==> config.mk <==
export PLATFORM = ihp-sg13g2
export DESIGN_NAME = g_ecc_scrubber
export DESIGN_NICKNAME = d
export VERILOG_FILES = /design/src/rtl/g_ecc_scrubber.sv
export SDC_FILE = /design/constraint.sdc
export NUM_CORES = 1
export LEC_CHECK = 0
export BUFFER_PORTS_ARGS = -buffer_cell sg13g2_buf_2
export CAP_MARGIN = 25
export CORE_MARGIN = 25
export CORE_UTILIZATION = 57
export CTS_BUF_LIST = sg13g2_buf_4 sg13g2_buf_8 sg13g2_buf_16
export CTS_CLUSTER_DIAMETER = 40
export CTS_CLUSTER_SIZE = 4
export DETAILED_ROUTE_END_ITERATION = 7
export HOLD_SLACK_MARGIN = 0.03
export PLACE_DENSITY = 0.82
export SLEW_MARGIN = 20
export SYNTH_ARGS = -nofsm -noshare
export SYNTH_HDL_FRONTEND = slang
export SYNTH_SLANG_ARGS = --single-unit
==> constraint.sdc <==
create_clock -name clk -period 2.1 [get_ports clk]
set_input_delay 0.42 -clock clk [delete_from_list [all_inputs] [get_ports clk]]
set_output_delay 0.42 -clock clk [all_outputs]
set_load 0.02 [all_outputs]
==> src/rtl/g_ecc_scrubber.sv <==
// SECDED memory scrubber: sweeps a RAM word range, corrects single-bit
// errors in place through a Hamming decoder and logs every error it finds.

package G_RD_PROJ_functions;
  // Hamming check bits needed to cover data_size payload bits
  // (smallest r with 2**r >= data_size + r + 1).
  function automatic int ECC_bitsQnty(input int data_size);
    int r;
    r = 1;
    while ((2 ** r) < (data_size + r + 1)) r = r + 1;
    return r;
  endfunction
endpackage

// Codeword layout: bit 0 is the overall parity bit, bits 1..N are Hamming
// positions 1..N with check bits at the power-of-two positions.
module G_HammingDecoder #(
  parameter int p_dataSize          = 10,
  parameter int p_zeroWordDetection = 1,
  localparam int R = G_RD_PROJ_functions::ECC_bitsQnty(p_dataSize),
  localparam int N = p_dataSize + R,
  localparam int W = N + 1
) (
  input  logic [W-1:0] dataIn,
  output logic [W-1:0] dataOutWithECC,
  output logic         error,
  output logic         uncorrectable
);

  logic [R-1:0] syndrome;
  logic         parity;
  logic         hit;

  // Syndrome plus overall parity classify the word; a single flip is undone.
  always_comb begin
    syndrome       = '0;
    parity         = ^dataIn;
    hit            = 1'b0;
    error          = 1'b0;
    uncorrectable  = 1'b0;
    dataOutWithECC = dataIn;
    for (int i = 1; i <= N; i++) begin
      if (dataIn[i]) syndrome = syndrome ^ R'(i);
    end
    if ((p_zeroWordDetection != 0) && (dataIn == '0)) begin
      error         = 1'b1;
      uncorrectable = 1'b1;
    end else if (parity) begin
      error = 1'b1;
      if (syndrome == '0) begin
        dataOutWithECC[0] = ~dataIn[0];
      end else begin
        for (int i = 1; i <= N; i++) begin
          if (syndrome == R'(i)) begin
            dataOutWithECC[i] = ~dataIn[i];
            hit = 1'b1;
          end
        end
        // Syndrome points past the last position: cannot be a single flip.
        if (!hit) uncorrectable = 1'b1;
      end
    end else if (syndrome != '0) begin
      error         = 1'b1;
      uncorrectable = 1'b1;
    end
  end

endmodule

// state | meaning
// IDLE  | waiting for start
// RD    | requesting RAM, read strobe when granted
// CAP   | capturing read data into code_reg
// CHK   | classifying decoder result, updating counters
// WB    | requesting RAM, writing corrected codeword when granted
// NXT   | abort check / advance address
// DONE  | one-cycle done pulse
module g_ecc_scrubber #(
  parameter int p_dataSize          = 10,
  parameter int p_zeroWordDetection = 1,
  parameter int p_addrWidth         = 8,
  parameter int p_depth             = 256,
  parameter int p_cntWidth          = 16,
  localparam int W = p_dataSize + G_RD_PROJ_functions::ECC_bitsQnty(p_dataSize) + 1
) (
  input  logic                   clk,
  input  logic                   rst,
  input  logic                   start,
  input  logic                   abort,
  output logic                   busy,
  output logic                   done,
  output logic                   memReq,
  input  logic                   memGnt,
  output logic [p_addrWidth-1:0] memAddr,
  output logic                   memRdEn,
  input  logic [W-1:0]           memRdData,
  output logic                   memWrEn,
  output logic [W-1:0]           memWrData,
  output logic [p_cntWidth-1:0]  corrCnt,
  output logic [p_cntWidth-1:0]  uncorrCnt,
  output logic [p_addrWidth-1:0] lastErrAddr,
  output logic                   errSticky
);

  localparam logic [2:0] S_IDLE = 3'd0;
  localparam logic [2:0] S_RD   = 3'd1;
  localparam logic [2:0] S_CAP  = 3'd2;
  localparam logic [2:0] S_CHK  = 3'd3;
  localparam logic [2:0] S_WB   = 3'd4;
  localparam logic [2:0] S_NXT  = 3'd5;
  localparam logic [2:0] S_DONE = 3'd6;

  localparam logic [p_addrWidth-1:0] LAST_ADDR = p_addrWidth'(p_depth - 1);

  logic [2:0]   state;
  logic [W-1:0] code_reg;
  logic [W-1:0] dec_code;
  logic         dec_error;
  logic         dec_uncorr;

  G_HammingDecoder #(
    .p_dataSize          (p_dataSize),
    .p_zeroWordDetection (p_zeroWordDetection)
  ) u_dec (
    .dataIn         (code_reg),
    .dataOutWithECC (dec_code),
    .error          (dec_error),
    .uncorrectable  (dec_uncorr)
  );

  // Sweep sequencing, capture, error logging and write-data register.
  always_ff @(posedge clk) begin
    if (rst) begin
      state       <= S_IDLE;
      memAddr     <= '0;
      code_reg    <= '0;
      memWrData   <= '0;
      corrCnt     <= '0;
      uncorrCnt   <= '0;
      lastErrAddr <= '0;
      errSticky   <= 1'b0;
    end else begin
      case (state)
        S_IDLE: begin
          if (start) begin
            memAddr   <= '0;
            corrCnt   <= '0;
            uncorrCnt <= '0;
            errSticky <= 1'b0;
            state     <= S_RD;
          end
        end
        S_RD: begin
          if (memGnt) state <= S_CAP;
        end
        S_CAP: begin
          code_reg <= memRdData;
          state    <= S_CHK;
        end
        S_CHK: begin
          memWrData <= dec_code;
          if (dec_uncorr) begin
            if (uncorrCnt != '1) uncorrCnt <= uncorrCnt + 1'b1;
            lastErrAddr <= memAddr;
            errSticky   <= 1'b1;
            state       <= S_NXT;
          end else if (dec_error) begin
            if (corrCnt != '1) corrCnt <= corrCnt + 1'b1;
            lastErrAddr <= memAddr;
            state       <= S_WB;
          end else begin
            state <= S_NXT;
          end
        end
        S_WB: begin
          if (memGnt) state <= S_NXT;
        end
        S_NXT: begin
          if (abort || (memAddr == LAST_ADDR)) begin
            state <= S_DONE;
          end else begin
            memAddr <= memAddr + 1'b1;
            state   <= S_RD;
          end
        end
        S_DONE: state <= S_IDLE;
        default: state <= S_IDLE;
      endcase
    end
  end

  // RAM strobes are decoded from state so they can only fire in granted cycles.
  always_comb begin
    busy    = (state != S_IDLE);
    done    = (state == S_DONE);
    memReq  = (state == S_RD) || (state == S_WB);
    memRdEn = (state == S_RD) && memGnt;
    memWrEn = (state == S_WB) && memGnt;
  end

endmodule

==> impl_table.tex <==
\begin{tabular}{lr}
\hline
Metric & Value \\
\hline
\multicolumn{2}{l}{\textbf{Placed design}} \\
Final HPWL DP & approximately 15 mm \\
Placed instance area & approximately 10000 sq um \\
Port buffer count & slightly below 90 \\
Final GP Congestion & about 0.53 \\
\multicolumn{2}{l}{\textbf{Die}} \\
Top-level port count & $\sim$90 \\
Vert. Die Dim & roughly 180 um \\
Die Width & between 150 and 200 um \\
Starting density of the core & 0.594 \\
Core region area & between 15000 and 20000 sq um \\
Well tap count & 0 \\
Area of the die & between 30000 and 40000 sq um \\
Number of placement rows & 32 \\
\multicolumn{2}{l}{\textbf{Cells and area}} \\
Final layout net count & 823 \\
Diodes inserted & 0 \\
Multi-input gate area in the final layout & $\sim$4400 sq um \\
Seq. cell area & about 4000 sq um \\
Layout Cell Area excl Fill & 11200 sq um \\
Registers with the highest flip-flop counts & corrCnt: 16 flops, uncorrCnt: 16 flops \\
Share of layout cells above drive strength 1 & 0.147 \\
Commonest non-fill, non-tap cell in the layout & buf\_2 \\
Number of fill cells in the layout & about 690 \\
Layout overhead on the synthesized area & 24.9\% \\
Highest-count cells in the layout ignoring fill and taps & buf\_2 (89), tiehi (82), dfrbpq\_1 (77), nand2\_1 (73), nor2\_1 (72) \\
\multicolumn{2}{l}{\textbf{STA}} \\
Number of setup violations in the final report & 0 \\
Fraction of the cycle the final worst path needs & 0.970 \\
Final-report max-slew violation count & 0 \\
Hold Slack & 0.134 ns \\
Hold violation count in the final report & 0 \\
Max-fanout violation count & 1 \\
Clock period minus final worst setup slack & slightly above 2 ns \\
Slew Limit Headroom & 0.846 \\
Measured slew at the worst slew-check pin & about 0.39 ns \\
FMAX & about 500 MHz \\
Total Negative Setup Slacks & 0 ns \\
Setup Skew & 0.0229 ns \\
\multicolumn{2}{l}{\textbf{Global routing}} \\
Global router's overall resource usage & 0.0857 \\
Initial antenna violation count & 0 \\
Wire length of the first global-routing pass & around 31 mm \\
Overflow left after global routing & 0 \\
Pin count of the biggest net entering global routing & 17 \\
Number of global-route vias before repair & between 4000 and 5000 \\
\multicolumn{2}{l}{\textbf{Clock tree}} \\
Number of buffers inserted for hold repair after clock tree synthesis & 0 \\
Clock Tree Root & buf\_4 \\
Clk slew on worst S/H paths & approximately 0.04 ns \\
Clock tree from TritonCTS & done \\
Maximum buffer depth of the clock tree & 2 \\
Number of buffers created by CTS & 17 \\
Clock H-tree levels & 4 \\
Insertion delay to the later sink of the worst-skew pair & 0.47 ns \\
TritonCTS sink count & 82 \\
\multicolumn{2}{l}{\textbf{Critical path}} \\
CP Data Required Time & between 2 and 2.5 ns \\
Max stage delay on crit path & around 0.24 ns \\
Type of element capturing the critical path & register \\
Type of the worst setup path & reg -> reg \\
Critical path's most frequent cell & nand2\_1 \\
Cell with the largest stage delay on the worst path & dfrbpq\_2 \\
CP Cell Sequence & xor2\_1 -> nand2\_1 -> mux2\_1 -> mux2\_2 -> a221oi\_1 -> buf\_2 -> buf\_1 -> and3\_2 -> nand2\_1 -> o21ai\_1 \\
Critical path startpoint category & register \\
Biggest fanout along the worst timing path & 7 \\
Arrival time at the worst endpoint & $\sim$2.4 ns \\
\multicolumn{2}{l}{\textbf{Synthesis}} \\
Number of distinct library cells after synthesis & 32 \\
Cell count after synthesis & 601 \\
Average footprint of a synthesized cell & around 15 sq um \\
Post-synthesis sequential area ratio & 0.448 \\
Summed instance area of the synthesized netlist & around 9000 sq um \\
Flop and latch count out of synthesis & slightly above 80 \\
Yosys warns & 1 \\
\multicolumn{2}{l}{\textbf{Routing}} \\
Number of nets still failing antenna checks after routing & 0 \\
Drt first-iter violations & 295 \\
DRC violations left & 0 \\
Total via count in the routed design & slightly below 5000 \\
Mean number of vias per cell & a little under 6 \\
Wire length per cell after detailed routing & $\sim$24 um \\
Wire length after detailed routing & between 15 and 20 mm \\
Number of detailed-route iterations in the first pass & 4 \\
\multicolumn{2}{l}{\textbf{Run status}} \\
Status & finished with violations \\
Violations in the final reports & max-fanout violations \\
\multicolumn{2}{l}{\textbf{Power and ir drop}} \\
Leakage power figure & 310 nW \\
P per Cell Area & between 500 and 600 nW/um\^{}2 \\
Worst supply voltage drop on vdd & a little over 0.007 V \\
\multicolumn{2}{l}{\textbf{Worst hold path}} \\
Path category of the worst min-delay check & in -> reg \\
\multicolumn{2}{l}{\textbf{Flow run}} \\
Max-cap viol count & 0 \\
\hline
\end{tabular}
[repair_timing]
item | in CTS | in global routing
resized for setup | 2 | 8
pin swaps | 3 | 13
setup buffers | 3 | 22
setup endpoints to repair | 15 | 29
[final timing paths]
| path | endpoint | startpoint | slack, ns | depth (start not counted) |
|---|---|---|---|---|
| worst max-delay path | uncorrCnt[12] | code_reg[11] | 0.06 | 10 |
| worst min-delay path | code_reg[4] | memRdData[4] | 0.13 | 3 |
| worst max register to register | uncorrCnt[12] | code_reg[11] | 0.06 | 10 |
| worst min register to register | lastErrAddr[6] | lastErrAddr[6] | 0.30 | 2 |
[kinds of logic after synthesis]
kind of cell           share of synthesized area
multiplexers                              0.0202
AO/OA/AOI/OAI                              0.143
other                                   0.000809
AND/OR/NAND/NOR                            0.255
buffers and inverters                     0.0637
XOR/XNOR                                  0.0696
flip-flops                                 0.448
[routing by layer]
layer	part of all wire	vias up	wire length, um	track usage
Metal5	0	-	0	0
Metal4	0.063	0	1260	0.00260
Metal3	0.40	220	8020	0.123
Metal2	0.54	2181	10700	0.230
Metal1	-	2445	-	-
[cell type report]
cell class / count / share of cell area
sequential: 82 / 0.359
multi-input combinational: 451 / 0.391
clock inverter: 14 / 0.00680
inverter: 19 / 0.00923
clock buffer: 17 / 0.0661
timing repair buffer: 150 / 0.114
tie: 82 / 0.0531
[where the power goes]
group	switching, mW	internal [mW]	total (mW)
sequential	0.0856	2.29	2.37
clock	0.532	1.19	1.72
combinational	1.07	0.681	1.76
[per-stage QoR]
| stage | worst slack, ns | power [mW] | instances | utilization |
|---|---|---|---|---|
| after floorplan | 0.186 | 3.59 | 682 | - |
| after global placement | 0.154 | 3.89 | 759 | 0.674 |
| after detailed placement | 0.0146 | 3.95 | 759 | 0.674 |
| after CTS | 0.0286 | 5.71 | 793 | 0.730 |
| after global routing | -0.0295 | 6.12 | 815 | 0.742 |
| final | 0.0639 | 5.85 | 815 | 0.742 |
[worst max-delay path: cells and delay by family (launching register included)]
kind | cells | cell delay, ns
AOI/OAI and AO/OA | 2 | 0.32
xor gates and xnor gates | 1 | 0.22
buffers and inverters | 2 | 0.31
DFF | 1 | 0.24
muxes | 2 | 0.38
and+or+nand+nor | 3 | 0.45
[cells in the mapped netlist]
master,number,share of area
and3_1,9,0.013
nand2b_1,3,0.0030
nor4_1,10,0.012
a22oi_1,6,0.0073
a221oi_1,5,0.0081
nand3b_1,13,0.018
inv_1,19,0.012
buf_1,30,0.024
nor3_2,1,0.0018
or4_1,1,0.0016
and4_1,3,0.0049
nand2_2,1,0.0012
a21o_1,9,0.013
or3_1,1,0.0014
o21ai_1,47,0.048
nor2b_1,4,0.0040
nor2_1,73,0.059
tiehi,1,0.00081
and2_1,19,0.019
nand2_1,73,0.059
buf_8,3,0.0079
mux2_1,10,0.020
a21oi_1,67,0.068
nor2b_2,1,0.0014
xor2_1,19,0.031
dfrbpq_1,82,0.45
nand3_1,20,0.020
nand4_1,10,0.012
buf_4,8,0.013
buf_2,7,0.0071
xnor2_1,24,0.039
nor3_1,22,0.022
No activity file was read; power rests on OpenSTA's default activity.
